**src/rtl/keypad_scan.sv**
```systemverilog
// keypad_scan: scans a 4x4 active-low matrix keypad one column at a time and
// debounces the sampled frames into a 16-bit key level vector.
//
// Ports:
//   clk        - system clock
//   rst        - synchronous, active-high reset
//   row[3:0]   - keypad row lines, active-low, asynchronous to clk
//   col[3:0]   - keypad column drive, active-low, exactly one bit low
//   keys[15:0] - debounced key levels, keys[c*4+r] = column c / row r, 1 = pressed
//   key_pulse  - one-cycle high on each 0->1 transition of a keys bit
//   frame_done - one-cycle strobe after column 3 has been sampled
module keypad_scan #(
    parameter int SCAN_DIV       = 16,
    parameter int DEBOUNCE_SCANS = 3
) (
    input  logic        clk,
    input  logic        rst,
    input  logic [3:0]  row,
    output logic [3:0]  col,
    output logic [15:0] keys,
    output logic [15:0] key_pulse,
    output logic        frame_done
);

    localparam int DIV_W = (SCAN_DIV > 1) ? $clog2(SCAN_DIV) : 1;
    localparam logic [DIV_W-1:0] DIV_LAST = DIV_W'(SCAN_DIV - 1);
    // stable_cnt counts matching frame pairs; it never needs to exceed this
    localparam logic [3:0] STABLE_MAX = 4'(DEBOUNCE_SCANS - 1);
    // DEBOUNCE_SCANS identical frames = DEBOUNCE_SCANS-1 consecutive matches
    localparam logic [4:0] ACCEPT_RUN = 5'(DEBOUNCE_SCANS - 1);

    localparam logic [1:0] COL0 = 2'd0;
    localparam logic [1:0] COL1 = 2'd1;
    localparam logic [1:0] COL2 = 2'd2;
    localparam logic [1:0] COL3 = 2'd3;

    logic [3:0]       sync1_q, sync1_d;
    logic [3:0]       sync2_q, sync2_d;
    logic [DIV_W-1:0] div_cnt_q, div_cnt_d;
    logic [1:0]       col_idx_q, col_idx_d;
    logic [3:0]       col_q, col_d;
    logic [15:0]      raw_q, raw_d;
    logic [15:0]      last_q, last_d;
    logic [3:0]       stable_q, stable_d;
    logic [15:0]      keys_q, keys_d;
    logic [15:0]      pulse_q, pulse_d;
    logic             frame_done_q, frame_done_d;
    logic             sample_s;
    logic             match_s;

    // Next-state logic: synchroniser, column scan, frame capture and debounce.
    always_comb begin
        sync1_d      = row;
        sync2_d      = sync1_q;
        div_cnt_d    = div_cnt_q;
        col_idx_d    = col_idx_q;
        raw_d        = raw_q;
        frame_done_d = 1'b0;
        last_d       = last_q;
        stable_d     = stable_q;
        keys_d       = keys_q;
        pulse_d      = 16'h0000;
        match_s      = 1'b0;

        // Sample the synchronised rows at the end of the column dwell.
        sample_s = (div_cnt_q == DIV_LAST);
        if (sample_s) begin
            raw_d[{col_idx_q, 2'b00} +: 4] = ~sync2_q;
            div_cnt_d    = '0;
            col_idx_d    = col_idx_q + 2'd1;
            frame_done_d = (col_idx_q == COL3);
        end else begin
            div_cnt_d = div_cnt_q + DIV_W'(1);
        end

        // Column drive follows the next column index so it is registered.
        case (col_idx_d)
            COL0:    col_d = 4'b1110;
            COL1:    col_d = 4'b1101;
            COL2:    col_d = 4'b1011;
            COL3:    col_d = 4'b0111;
            default: col_d = 4'b1110;
        endcase

        // raw_q holds the complete frame during the frame_done cycle.
        if (frame_done_q) begin
            match_s = (raw_q == last_q);
            last_d  = raw_q;
            if (match_s) begin
                if (stable_q >= STABLE_MAX) begin
                    stable_d = STABLE_MAX;
                end else begin
                    stable_d = stable_q + 4'd1;
                end
            end else begin
                stable_d = 4'd0;
            end
            if (match_s && (({1'b0, stable_q} + 5'd1) >= ACCEPT_RUN) && (raw_q != keys_q)) begin
                keys_d  = raw_q;
                pulse_d = raw_q & ~keys_q;
            end else begin
                keys_d  = keys_q;
                pulse_d = 16'h0000;
            end
        end else begin
            match_s = 1'b0;
        end
    end

    // State registers with synchronous reset.
    always_ff @(posedge clk) begin
        if (rst) begin
            sync1_q      <= 4'b1111;
            sync2_q      <= 4'b1111;
            div_cnt_q    <= '0;
            col_idx_q    <= COL0;
            col_q        <= 4'b1110;
            raw_q        <= 16'h0000;
            last_q       <= 16'h0000;
            stable_q     <= 4'd0;
            keys_q       <= 16'h0000;
            pulse_q      <= 16'h0000;
            frame_done_q <= 1'b0;
        end else begin
            sync1_q      <= sync1_d;
            sync2_q      <= sync2_d;
            div_cnt_q    <= div_cnt_d;
            col_idx_q    <= col_idx_d;
            col_q        <= col_d;
            raw_q        <= raw_d;
            last_q       <= last_d;
            stable_q     <= stable_d;
            keys_q       <= keys_d;
            pulse_q      <= pulse_d;
            frame_done_q <= frame_done_d;
        end
    end

    assign col        = col_q;
    assign keys       = keys_q;
    assign key_pulse  = pulse_q;
    assign frame_done = frame_done_q;

endmodule

```
**config.mk**
```make
export PLATFORM = ihp-sg13g2
export DESIGN_NAME = keypad_scan
export DESIGN_NICKNAME = d
export VERILOG_FILES = /design/src/rtl/keypad_scan.sv
export SDC_FILE = /design/constraint.sdc
export NUM_CORES = 1
export LEC_CHECK = 0
export CAP_MARGIN = 20
export CORE_UTILIZATION = 45
export DETAILED_ROUTE_END_ITERATION = 6
export DONT_BUFFER_PORTS = 1
export PLACE_DENSITY_LB_ADDON = 0.08
export SETUP_SLACK_MARGIN = 0.05
export SLEW_MARGIN = 20
export SYNTH_ARGS = -nofsm -noshare
export SYNTH_HDL_FRONTEND = slang
export SYNTH_SLANG_ARGS = --single-unit
```
**constraint.sdc**
```tcl
create_clock -name clk -period 3.9 [get_ports clk]
set_input_delay 0.39 -clock clk [delete_from_list [all_inputs] [get_ports clk]]
set_output_delay 0.39 -clock clk [all_outputs]
set_load 0.02 [all_outputs]
```
; ---- Word-level counts from Yosys, hierarchy flattened
; Cells that the tools add are included.
[word_totals]
regBits = 87
latch_bits = 0
ram_bits = 0
romBits = 0
out_inout_bits = 37
n_memories = 0
[op_classes]
addsub = 5
multipliers = 0
div_mod_pow = 0
order_cmp = 2
n_eq_ne = 7
shifts = 2
mux = 5
bitwise = 6
n_reduce_logical = 7
[op_table]
columns = op, n
row1 = 16-bit AND, 1
row2 = 16-bit bitwise mux, 1
row3 = 16-bit == test, 1
row4 = 16-bit inequality test, 1
row5 = 16-bit NOT, 1
row6 = 4-bit one-hot mux with 4 select lines, 1
row7 = "4-bit by 6-bit variable shift with 16-bit output, first input constant", 1
row8 = 4-bit by 6-bit indexed part select with 16-bit output, 1
row9 = "4-bit by 1-bit adder with 4-bit output, second input constant", 2
row10 = 4-bit two-way mux, 2
row11 = "2-bit == test, second input constant", 3
row12 = 4-bit negator with 6-bit output, 1
row13 = "4-bit by 1-bit adder with 5-bit output, second input constant", 1
row14 = "5-bit by 2-bit greater-or-equal comparator with 1-bit output, second input constant", 1
row15 = "4-bit == test, second input constant", 1
row16 = "4-bit by 2-bit greater-or-equal comparator with 1-bit output, second input constant", 1
row17 = 4-bit NOT, 1
row18 = 2-bit OR reduction, 2
row19 = 1-bit NOT, 3
row20 = 3-bit OR reduction, 1
row21 = "2-bit by 1-bit adder with 2-bit output, second input constant", 1
row22 = "2-bit by 1-bit == test with 1-bit output, second input constant", 1
row23 = 1-bit logical AND, 2
row24 = 2-bit logical NOT, 1
row25 = 2 further kinds, 2

; ---- Longest topological paths before layout
; Gate-level depths: netlist (run 1).
[logic_depth]
word_depth = 6
mapped_depth = 7
depth_no_buf = 5

; ---- Least setup slack after synthesis (run 1)
; No wires, ideal clock.
[synth_path]
kind = register -> register
start = register raw_q[9]
end = register keys_q[10] (netlist: keys[10])
setup_ns = 0.122
t_arrival_ns = 1.174
t_required_ns = 3.778
setup_slack_ns = 2.605
path_stages_with_launch = 8
cell_sequence = dfrbpq_1 > xnor2_1 > nand4_1 > nor4_2 > and4_1 > buf_8 > buf_16 > mux2_1
[synth_between]
elab_chain_cells = 4
[synth_lines]
columns = item, line_no
row1 = from (decl), 42  ; logic [15:0] raw_q, raw_d;
row2 = from (signal assigned), 130  ; raw_q <= raw_d;
row3 = 16-bit == test, 87  ; match_s = (raw_q == last_q);
row4 = 1-bit logical AND, 98  ; if (match_s && (({1'b0, stable_q} + 5'd1) >= ACCEPT_RUN) && (raw_q != keys_q)) begin
row5 = 1-bit logical AND (*), 98
row6 = 2-bit AND reduction (no source line) (*), n/a
row7 = to (signal assigned), 133  ; keys_q <= keys_d;
row8 = to (decl), 45  ; logic [15:0] keys_q, keys_d;
; Every way passes the cells marked *; elsewhere a longest branch is shown, timed or not.
; A chain may end at the register's enable or synchronous reset.

; ---- Worst setup path after layout (run 1)
[layout_path]
start = register raw_q[9]
end = register pulse_q[7] (netlist: key_pulse[7])
[layout_between]
elab_chain_cells = 5
[layout_lines]
columns = item, line_no
row1 = 16-bit == test, 87
row2 = 1-bit logical AND, 98
row3 = 1-bit logical AND (*), 98
row4 = 1-bit NOT (no source line) (*), n/a
row5 = 3-bit OR reduction (no source line) (*), n/a
row6 = to (signal assigned), 134  ; pulse_q <= pulse_d;
row7 = to (decl), 46  ; logic [15:0] pulse_q, pulse_d;
; Marks and branches as above.

==> flow_metrics.env, run 1 <==
export IMPL_drt_initial_drc_count=80
export IMPL_rsz0062_at_grt="no"
export IMPL_core_area_mm2=0.0150
export IMPL_cts_root_buffer="buf_4"
export IMPL_dieArea_mm2=0.0256
export IMPL_tap_cells=0
export IMPL_dpl_hpwl_um=7640
export IMPL_drv_slew=0
export IMPL_hold_class="input port to flop"
export IMPL_nNetsFinal=471
export IMPL_io_pins=43
export IMPL_total_power_mw=1.74
export IMPL_totalWireLength_um=10700
export IMPL_portBuffers=0
export IMPL_drv_fanout=1
export IMPL_clk_latency_ns=0.34
export IMPL_max_cap_violations=0
export IMPL_htreeDepth=4
export IMPL_period_share_pct=44.2
export IMPL_clk_pin_slew_ns=0.04
export IMPL_yosysSeqAreaShare_pct=59.2
export IMPL_status="finished with violations"
export IMPL_cts_resized=0
export IMPL_grt_max_degree=99
export IMPL_cts_tree="built"
export IMPL_synth_area_mm2=0.00703
export IMPL_antenna_found_initial=0
export IMPL_drtAntennaViolNets=0
export IMPL_synth_cell_type_count=25
export IMPL_nFillCells=864
export IMPL_dr_pass1_iters=4
export IMPL_die_w_um=160
export IMPL_required_ns=4.09
export IMPL_cts_buffer_depth=2
export IMPL_setup_viol=0
export IMPL_relSlewSlack_pct=83.6
export IMPL_viasPerCell=5.22
export IMPL_first_global_vias=2640
export IMPL_antenna_cells=0
export IMPL_netlist_instances=371
export IMPL_drive_gt1_share_pct=5.91
export IMPL_crit_type="flop to flop"
export IMPL_min_period_ns=1.72
export IMPL_grt_pass1_wl_um=17300
export IMPL_hold_violations=0
export IMPL_synth_top_area_share_pct=59.2
export IMPL_num_vias=2475
export IMPL_fmax_mhz=581
export IMPL_gr_total_overflow=0
export IMPL_p_leak_nw=464
export IMPL_peakVddDrop_uv=2360
export IMPL_p_per_area_mw_per_mm2=219
export IMPL_startpoint_type="flop"
export IMPL_gp_congestion=0.475
export IMPL_synth_avg_cell_area_um2=19.0
export IMPL_grtUsageTotal_pct=6.04
export IMPL_postSynthRegisterBits=85
export IMPL_post_cts_repair_setup_buffers=0
export IMPL_synthTopCellsByArea="dfrbpq_1 (59%), nor2_1 (4.0%), xnor2_1 (3.9%), nand2_1 (3.6%), xor2_1 (3.5%)"
export IMPL_syn2layout_area_growth_pct=13.2
export IMPL_whs_ns=0.111
export IMPL_tightestPinTransition_ns=0.411
export IMPL_postCtsHoldBufs=0
export IMPL_cts_buffers=17
export IMPL_initial_core_util_pct=46.8
export IMPL_cp_max_fo=8
export IMPL_violations="max-fanout violations"
export IMPL_yosys_warnings=1
export IMPL_drc_errors=0
export IMPL_tns_ns=0
export IMPL_wl_per_cell_um=22.5
export IMPL_worstPathArrival_ns=1.91
export IMPL_die_h_um=160
export IMPL_row_count=32
export IMPL_end_kind="flop"
export IMPL_synth_top_cell_by_area="dfrbpq_1"
export IMPL_clock_sinks=85
export IMPL_fin_skew_ns=0.00790
==> layout make-up <==
class	instances	area, µm²	share of cell area [%]
Timing Repair Buffer	11	79.8	1.00
Sequential cell	85	4160	52.3
Clock buffer	17	392	4.92
Multi-Input combinational cell	246	2550	32.0
Inverter	19	103	1.30
Tie cell	85	617	7.75
Clock inverter	11	59.9	0.752
==> metrics by stage <==
stage	cell area [µm²]	utilization (%)	std cells	worst slack, ns
4_1_cts	7960	52.9	474	2.12
3_5_place_dp	7510	49.9	446	2.13
3_3_place_gp	7510	49.9	446	2.20
2_1_floorplan	7640	-	455	2.60
5_1_grt	7960	52.9	474	1.92
6_report	7960	52.9	474	2.18
==> worst paths after layout <==
| check | startpoint | end | slack, ns | depth (start not counted) |
|---|---|---|---|---|
| setup reg to reg | raw_q[9]$_SDFFE_PP0P_ | key_pulse[7]$_SDFF_PP0_ | 2.18 | 7 |
| hold / removal | rst | last_q[12]$_SDFFE_PP0P_ | 0.11 | 1 |
| hold reg to reg | sync1_q[1]$_SDFF_PP1_ | sync2_q[1]$_SDFF_PP1_ | 0.28 | 1 |
| setup / recovery | raw_q[9]$_SDFFE_PP0P_ | key_pulse[7]$_SDFF_PP0_ | 2.18 | 7 |
==> layer usage <==
layer   track usage, %  routed length [µm]  vias to the layer above
Metal2            14.7                5780                     1065
Metal3            10.0                4800                       10
Metal5               0                   0                        -
Metal4               0                  70                        0
Metal1               -                   -                     1400
==> logic make-up after synthesis <==
group	after synthesis	share of synthesized area, %
xor+xnor	36	7.43
buf+inv	39	4.51
mux	16	4.28
other cells	1	0.103
flops	85	59.2
compound gates	36	4.64
simple gates	158	19.8
==> worst max-delay path, stage by stage (launching register included) <==
cell	delay [ns]
dfrbpq_1	0.24
xnor2_1	0.15
nand4_1	0.19
nor4_2	0.25
nand4_1	0.28
buf_1	0.17
buf_1	0.16
nor4_1	0.13
==> cell usage in the layout (no fill, tap or decap), drive strengths merged, types with 3 or more instances in the layout <==
| cell type | netlist | layout |
|---|---|---|
| a21oi | 19 | 19 |
| buf | 20 | 28 |
| dfrbpq | 85 | 85 |
| inv | 19 | 30 |
| mux2 | 16 | 16 |
| nand2 | 35 | 35 |
| nand2b | 18 | 18 |
| nand3 | 3 | 3 |
| nand4 | 7 | 7 |
| nor2 | 39 | 39 |
| nor2b | 18 | 18 |
| nor3 | 7 | 7 |
| nor4 | 21 | 21 |
| o21ai | 17 | 17 |
| or2 | 9 | 9 |
| tiehi | 1 | 85 |
| xnor2 | 19 | 19 |
| xor2 | 17 | 17 |
==> where the power goes <==
part / total [mW] / switching, mW / internal [mW]
registers: 1.18 / 0.00329 / 1.17
logic: 0.0127 / 0.0102 / 0.00246
clock network: 0.551 / 0.233 / 0.318
total: 1.74 / 0.247 / 1.49
==> registers in the layout (all words and copies together) (netlist names) <==
name	cells
key_pulse	16
keys	16
last_q	16
raw_q	16
col	4
div_cnt_q	4
sync1_q	4
sync2_q	4
col_idx_q	2
stable_q	2
frame_done	1
==> cell usage after synthesis <==
| master | instances |
|---|---|
| a21oi_1 | 19 |
| and4_1 | 1 |
| buf_1 | 16 |
| buf_16 | 1 |
| buf_4 | 2 |
| buf_8 | 1 |
| dfrbpq_1 | 85 |
| inv_1 | 19 |
| mux2_1 | 10 |
| mux2_2 | 6 |
| nand2_1 | 35 |
| nand2b_1 | 18 |
| nand3_1 | 3 |
| nand4_1 | 7 |
| nor2_1 | 39 |
| nor2b_1 | 18 |
| nor3_1 | 3 |
| nor3_2 | 4 |
| nor4_1 | 20 |
| nor4_2 | 1 |
| o21ai_1 | 17 |
| or2_1 | 9 |
| tiehi | 1 |
| xnor2_1 | 19 |
| xor2_1 | 17 |
No activity file was read; power rests on OpenSTA's default activity.
==> inputs of run 2 (changes only) <==
Clock period 3.9 ns to 1.65 ns, I/O delays scaled along.
==> flow_metrics.env, run 2 (synthesis gave the netlist of run 1 again) <==
export IMPL_clock_sinks=85
export IMPL_mostFrequentLayoutCell="tiehi"
export IMPL_dr_pass1_iters=4
export IMPL_min_path_cells=2
export IMPL_drive_gt1_share_pct=6.64
export IMPL_cts_buffer_depth=2
export IMPL_end_kind="flop"
export IMPL_r2r_end="keys[15]$_SDFFE_PP0P_"
export IMPL_dp_cells=457
export IMPL_violations="negative hold slack, max-fanout violations"
export IMPL_fin_skew_ns=0.00261
export IMPL_totalWireLength_um=11800
export IMPL_hold_violations=6
export IMPL_rsz0062_at_grt="no"
export IMPL_worstPathArrival_ns=1.71
export IMPL_grtUsageTotal_pct=6.45
export IMPL_peakVddDrop_uv=7000
export IMPL_drt_initial_drc_count=151
export IMPL_p_leak_nw=451
export IMPL_p_per_area_mw_per_mm2=495
export IMPL_reg2reg_depth=6
export IMPL_cts_tree="built"
export IMPL_tap_cells=0
export IMPL_wl_per_cell_um=23.0
export IMPL_io_pins=43
export IMPL_viasPerCell=5.36
export IMPL_tightestPinTransition_ns=0.309
export IMPL_rrSetupSlack_ns=0.16
export IMPL_dieArea_mm2=0.0256
export IMPL_drv_slew=0
export IMPL_core_area_mm2=0.0150
export IMPL_min_from="rst"
export IMPL_drc_errors=0
export IMPL_syn2layout_area_growth_pct=18.9
export IMPL_row_count=32
export IMPL_min_to="keys[9]$_SDFFE_PP0P_"
export IMPL_clk_latency_ns=0.34
export IMPL_drv_fanout=1
export IMPL_final_cell_mix="tiehi (85), dfrbpq_1 (82), nor2_1 (39)"
export IMPL_initial_core_util_pct=46.8
export IMPL_relSlewSlack_pct=87.7
export IMPL_gp_congestion=0.485
export IMPL_max_cap_violations=0
export IMPL_period_share_pct=90.5
export IMPL_setup_viol=0
export IMPL_status="finished with violations"
export IMPL_crit_type="flop to flop"
export IMPL_nNetsFinal=509
export IMPL_required_ns=1.87
export IMPL_drtAntennaViolNets=0
export IMPL_nFillCells=837
export IMPL_cts_root_buffer="buf_4"
export IMPL_tns_ns=0
export IMPL_hold_class="input port to flop"
export IMPL_cts_buffers=17
export IMPL_htreeDepth=4
export IMPL_clk_pin_slew_ns=0.04
export IMPL_instances_no_fill=512
export IMPL_r2r_start="raw_q[11]$_SDFFE_PP0P_"
export IMPL_grt_max_degree=62
export IMPL_die_h_um=160
export IMPL_startpoint_type="flop"
export IMPL_antenna_cells=0
export IMPL_num_vias=2743
export IMPL_whs_ns=-0.00881
export IMPL_portBuffers=0
export IMPL_fmax_mhz=670
export IMPL_gr_total_overflow=0
export IMPL_first_global_vias=2806
export IMPL_cp_max_fo=8
export IMPL_die_w_um=160
export IMPL_dpl_hpwl_um=7860
export IMPL_min_period_ns=1.49
export IMPL_grt_pass1_wl_um=18500
export IMPL_antenna_found_initial=0
-- run 2: power by group --
part	switching [mW]	internal (mW)
Sequential	0.00846	2.77
Combinational	0.0436	0.0208
Clock	0.545	0.752
Total	0.597	3.54
-- run 2: area by class of cell --
class	instances	area, µm²	share of cell area, %
Multi-Input combinational cell	246	2550	30.4
Timing Repair Buffer	49	479	5.73
Inverter	19	103	1.24
Sequential cell	85	4170	49.8
Clock buffer	17	392	4.68
Tie cell	85	617	7.37
Clock inverter	11	59.9	0.716
-- run 2: what timing repair did --
item                                    4_1_cts  5_1_grt
hold endpoints to repair                     66        2
setup buffers                                 0        4
resized for setup                             0        3
endpoints found under the setup margin        0       33
hold buffers                                 12        1
-- run 2: worst max-delay path, cell delays in order (launching register included) --
cell	delay, ns
dfrbpq_1	0.27
xnor2_1	0.13
nand4_1	0.17
nor4_2	0.22
and4_1	0.20
buf_2	0.17
mux2_2	0.21
-- run 2: routing by layer --
| layer | GRT usage [%] | wire, µm | part of all wire, % |
|---|---|---|---|
| Metal2 | 15.9 | 6300 | 54 |
| Metal5 | 0 | 1 | 0.0085 |
| Metal3 | 10.5 | 5310 | 45 |
| Metal4 | 0 | 148 | 1.3 |
-- run 2: worst max path at each step --
| stage | from | end | slack (ns) | depth (start not counted) |
|---|---|---|---|---|
| after global routing | raw_q[11]$_SDFFE_PP0P_ | key_pulse[9]$_SDFF_PP0_ | 0.06 | 7 |
| after global placement | raw_q[9]$_SDFFE_PP0P_ | keys[3]$_SDFFE_PP0P_ | 0.08 | 6 |
| after detailed placement | raw_q[9]$_SDFFE_PP0P_ | keys[15]$_SDFFE_PP0P_ | 0.06 | 6 |
| after CTS | raw_q[9]$_SDFFE_PP0P_ | keys[15]$_SDFFE_PP0P_ | 0.05 | 6 |
| final | raw_q[11]$_SDFFE_PP0P_ | keys[15]$_SDFFE_PP0P_ | 0.16 | 6 |
| after floorplan | raw_q[9]$_SDFFE_PP0P_ | keys[10]$_SDFFE_PP0P_ | 0.35 | 7 |
-- run 2: metrics by stage --
step / util, % / power, mW / worst slack [ns] / area [µm²]
floorplan: - / 2.85 / 0.355 / 7640
global placement: 50.5 / 2.84 / 0.0792 / 7590
detailed placement: 50.5 / 2.84 / 0.0630 / 7590
CTS: 54.8 / 4.16 / 0.0503 / 8240
global route: 55.6 / 4.26 / 0.0594 / 8370
finish: 55.6 / 4.14 / 0.157 / 8370
==> inputs of run 3 (changes only) <==
Settings changed: CELL_PAD_IN_SITES_DETAIL_PLACEMENT set to 0, CELL_PAD_IN_SITES_GLOBAL_PLACEMENT set to 2, CORE_UTILIZATION 45 to 39.
Clock period 1.65 ns to 1.3 ns, I/O delays scaled along.
==> flow_metrics.env, run 3 (synthesis gave the netlist of run 1 again) <==
export IMPL_cts_root_buffer="buf_4"
export IMPL_dieArea_mm2=0.0287
export IMPL_drv_slew=0
export IMPL_htreeDepth=4
export IMPL_metal3_length_um=5640
export IMPL_dpl_hpwl_um=9090
export IMPL_end_kind="flop"
export IMPL_die_h_um=169
export IMPL_crit_chain="xnor2_1 > nand4_1 > nor4_2 > and4_2 > buf_8 > mux2_2"
export IMPL_final_area_mm2=0.0100
export IMPL_setup_slack_ns=-0.0750
export IMPL_period_share_pct=106
export IMPL_hold_violations=0
export IMPL_metal2Wirelength_um=8050
export IMPL_crit_type="flop to flop"
export IMPL_mostFrequentLayoutCell="tiehi"
export IMPL_die_w_um=169
export IMPL_dr_max_layer_used="Metal4"
export IMPL_antenna_found_initial=0
export IMPL_placed_cell_area_mm2=0.00816
export IMPL_p_per_area_mw_per_mm2=534
export IMPL_tns_ns=-1.01
export IMPL_tap_cells=0
export IMPL_num_vias=3023
export IMPL_portBuffers=0
export IMPL_route_metal4_wl_um=65
export IMPL_gp_congestion=0.461
export IMPL_violations="max-fanout violations, negative setup slack"
export IMPL_clock_sinks=85
export IMPL_crit_slowest_cell="and4_2"
export IMPL_nFillCells=981
export IMPL_antenna_cells=0
export IMPL_grtUsageTotal_pct=6.55
export IMPL_crit_buf_inv=1
export IMPL_internal_power_mw=4.55
export IMPL_cts_tree="built"
export IMPL_drtAntennaViolNets=0
export IMPL_core_area_mm2=0.0177
export IMPL_cts_buffers=17
export IMPL_totalWireLength_um=13800
export IMPL_nNetsFinal=611
export IMPL_cts_buffer_depth=2
export IMPL_io_pins=43
export IMPL_viasPerCell=4.90
export IMPL_hold_class="input port to flop"
export IMPL_gr_total_overflow=0
export IMPL_syn2layout_area_growth_pct=42.2
export IMPL_grt_pass1_wl_um=20600
export IMPL_wl_per_cell_um=22.3
export IMPL_fmax_mhz=727
export IMPL_status="finished with violations"
export IMPL_pwr_share_comb_pct=1.9
export IMPL_startpoint_type="flop"
export IMPL_netSwitchingPower_mw=0.790
export IMPL_tightestPinTransition_ns=0.286
export IMPL_dp_cells=516
export IMPL_row_count=35
export IMPL_clk_pin_slew_ns=0.04
export IMPL_rsz0062_at_grt="yes"
export IMPL_instances_no_fill=617
export IMPL_critPathTopFamily="simple AND/OR/NAND/NOR gates"
export IMPL_drt_initial_drc_count=105
export IMPL_seq_area_mm2=0.00419
export IMPL_pwr_share_clk_pct=32.0
export IMPL_first_global_vias=3086
export IMPL_slowest_delay_ns=0.28
export IMPL_worstPathArrival_ns=1.60
export IMPL_initial_core_util_pct=39.7
export IMPL_whs_ns=0.0259
export IMPL_p_leak_nw=539
export IMPL_seqPwrFrac_pct=66.1
export IMPL_p_sw_share_pct=14.8
export IMPL_final_cell_mix="tiehi (85), buf_1 (74), dfrbpq_1 (70)"
export IMPL_drc_errors=0
export IMPL_grt_max_degree=99
export IMPL_drv_fanout=2
export IMPL_dr_pass1_iters=4
export IMPL_multi_input_area_mm2=0.00272
export IMPL_relSlewSlack_pct=88.6
export IMPL_cp_max_fo=8
export IMPL_clk_latency_ns=0.34
export IMPL_setup_viol=32
export IMPL_fin_skew_ns=0.00721
export IMPL_min_period_ns=1.38
export IMPL_peakVddDrop_uv=6470
export IMPL_required_ns=1.52
export IMPL_drive_gt1_share_pct=13.1
export IMPL_max_cap_violations=0
run 3: cell count changes in the layout (fill, tap and decap cells not counted), sizes merged:
| cell | delta |
|---|---|
| buf | +59 |
| dlygate4sd3 | +46 |
run 3: per-stage QoR:
stage | total power [mW] | utilization [%] | setup WS (ns)
global placement | 3.60 | 46.0 | -0.111
finish | 5.34 | 56.4 | -0.0750
floorplan | 3.62 | - | 0.0347
detailed placement | 3.60 | 46.0 | -0.144
global route | 5.52 | 56.4 | -0.129
CTS | 5.35 | 54.1 | -0.0842
run 3: cell type report:
type / instances / share of cell area [%]
Clock buffer: 20 / 4.14
Clock inverter: 11 / 0.599
Inverter: 19 / 1.03
Multi-Input combinational cell: 246 / 27.2
Sequential cell: 85 / 41.9
Tie cell: 85 / 6.17
Timing Repair Buffer: 151 / 18.9
run 3: timing repair:
action                                 CTS  global route
pin swaps                                4            11
endpoints found under the hold margin   77            46
resized for setup                       23             4
setup endpoints to repair               32            42
setup buffers                            3             7
hold buffers                            44            17
cloned                                   0             0
run 3: per-layer routing:
layer   track usage (%)  vias up
Metal2             17.3     1312
Metal3             9.73       20
Metal1                -     1691
Metal4                0        0
Metal5                0        -
run 3: final timing paths:
check                                 from                  endpoint  slack, ns  cells past startpoint
setup / recovery    raw_q[14]$_SDFFE_PP0P_      keys[2]$_SDFFE_PP0P_      -0.08                      6
hold / removal                         rst     raw_q[1]$_SDFFE_PP0P_       0.03                      3
hold reg to reg   stable_q[1]$_SDFFE_PP0P_  stable_q[1]$_SDFFE_PP0P_       0.31                      2
setup reg to reg    raw_q[14]$_SDFFE_PP0P_      keys[2]$_SDFFE_PP0P_      -0.08                      6
run 3: worst register-to-register path, stage by stage, from the launching register on:
cell and delay [ns]:
dfrbpq_1 0.22, xnor2_1 0.11, nand4_1 0.15, nor4_2 0.20, and4_2 0.28, buf_8 0.12
mux2_2 0.18
run 3: power groups by stage:
stage | sequential [mW] | clock (mW) | combinational (mW)
after floorplan | 3.56 | 0 | 0.0560
after global placement | 3.57 | 0 | 0.0345
after detailed placement | 3.57 | 0 | 0.0349
after CTS | 3.53 | 1.76 | 0.0627
after global routing | 3.53 | 1.88 | 0.113
final | 3.53 | 1.71 | 0.100
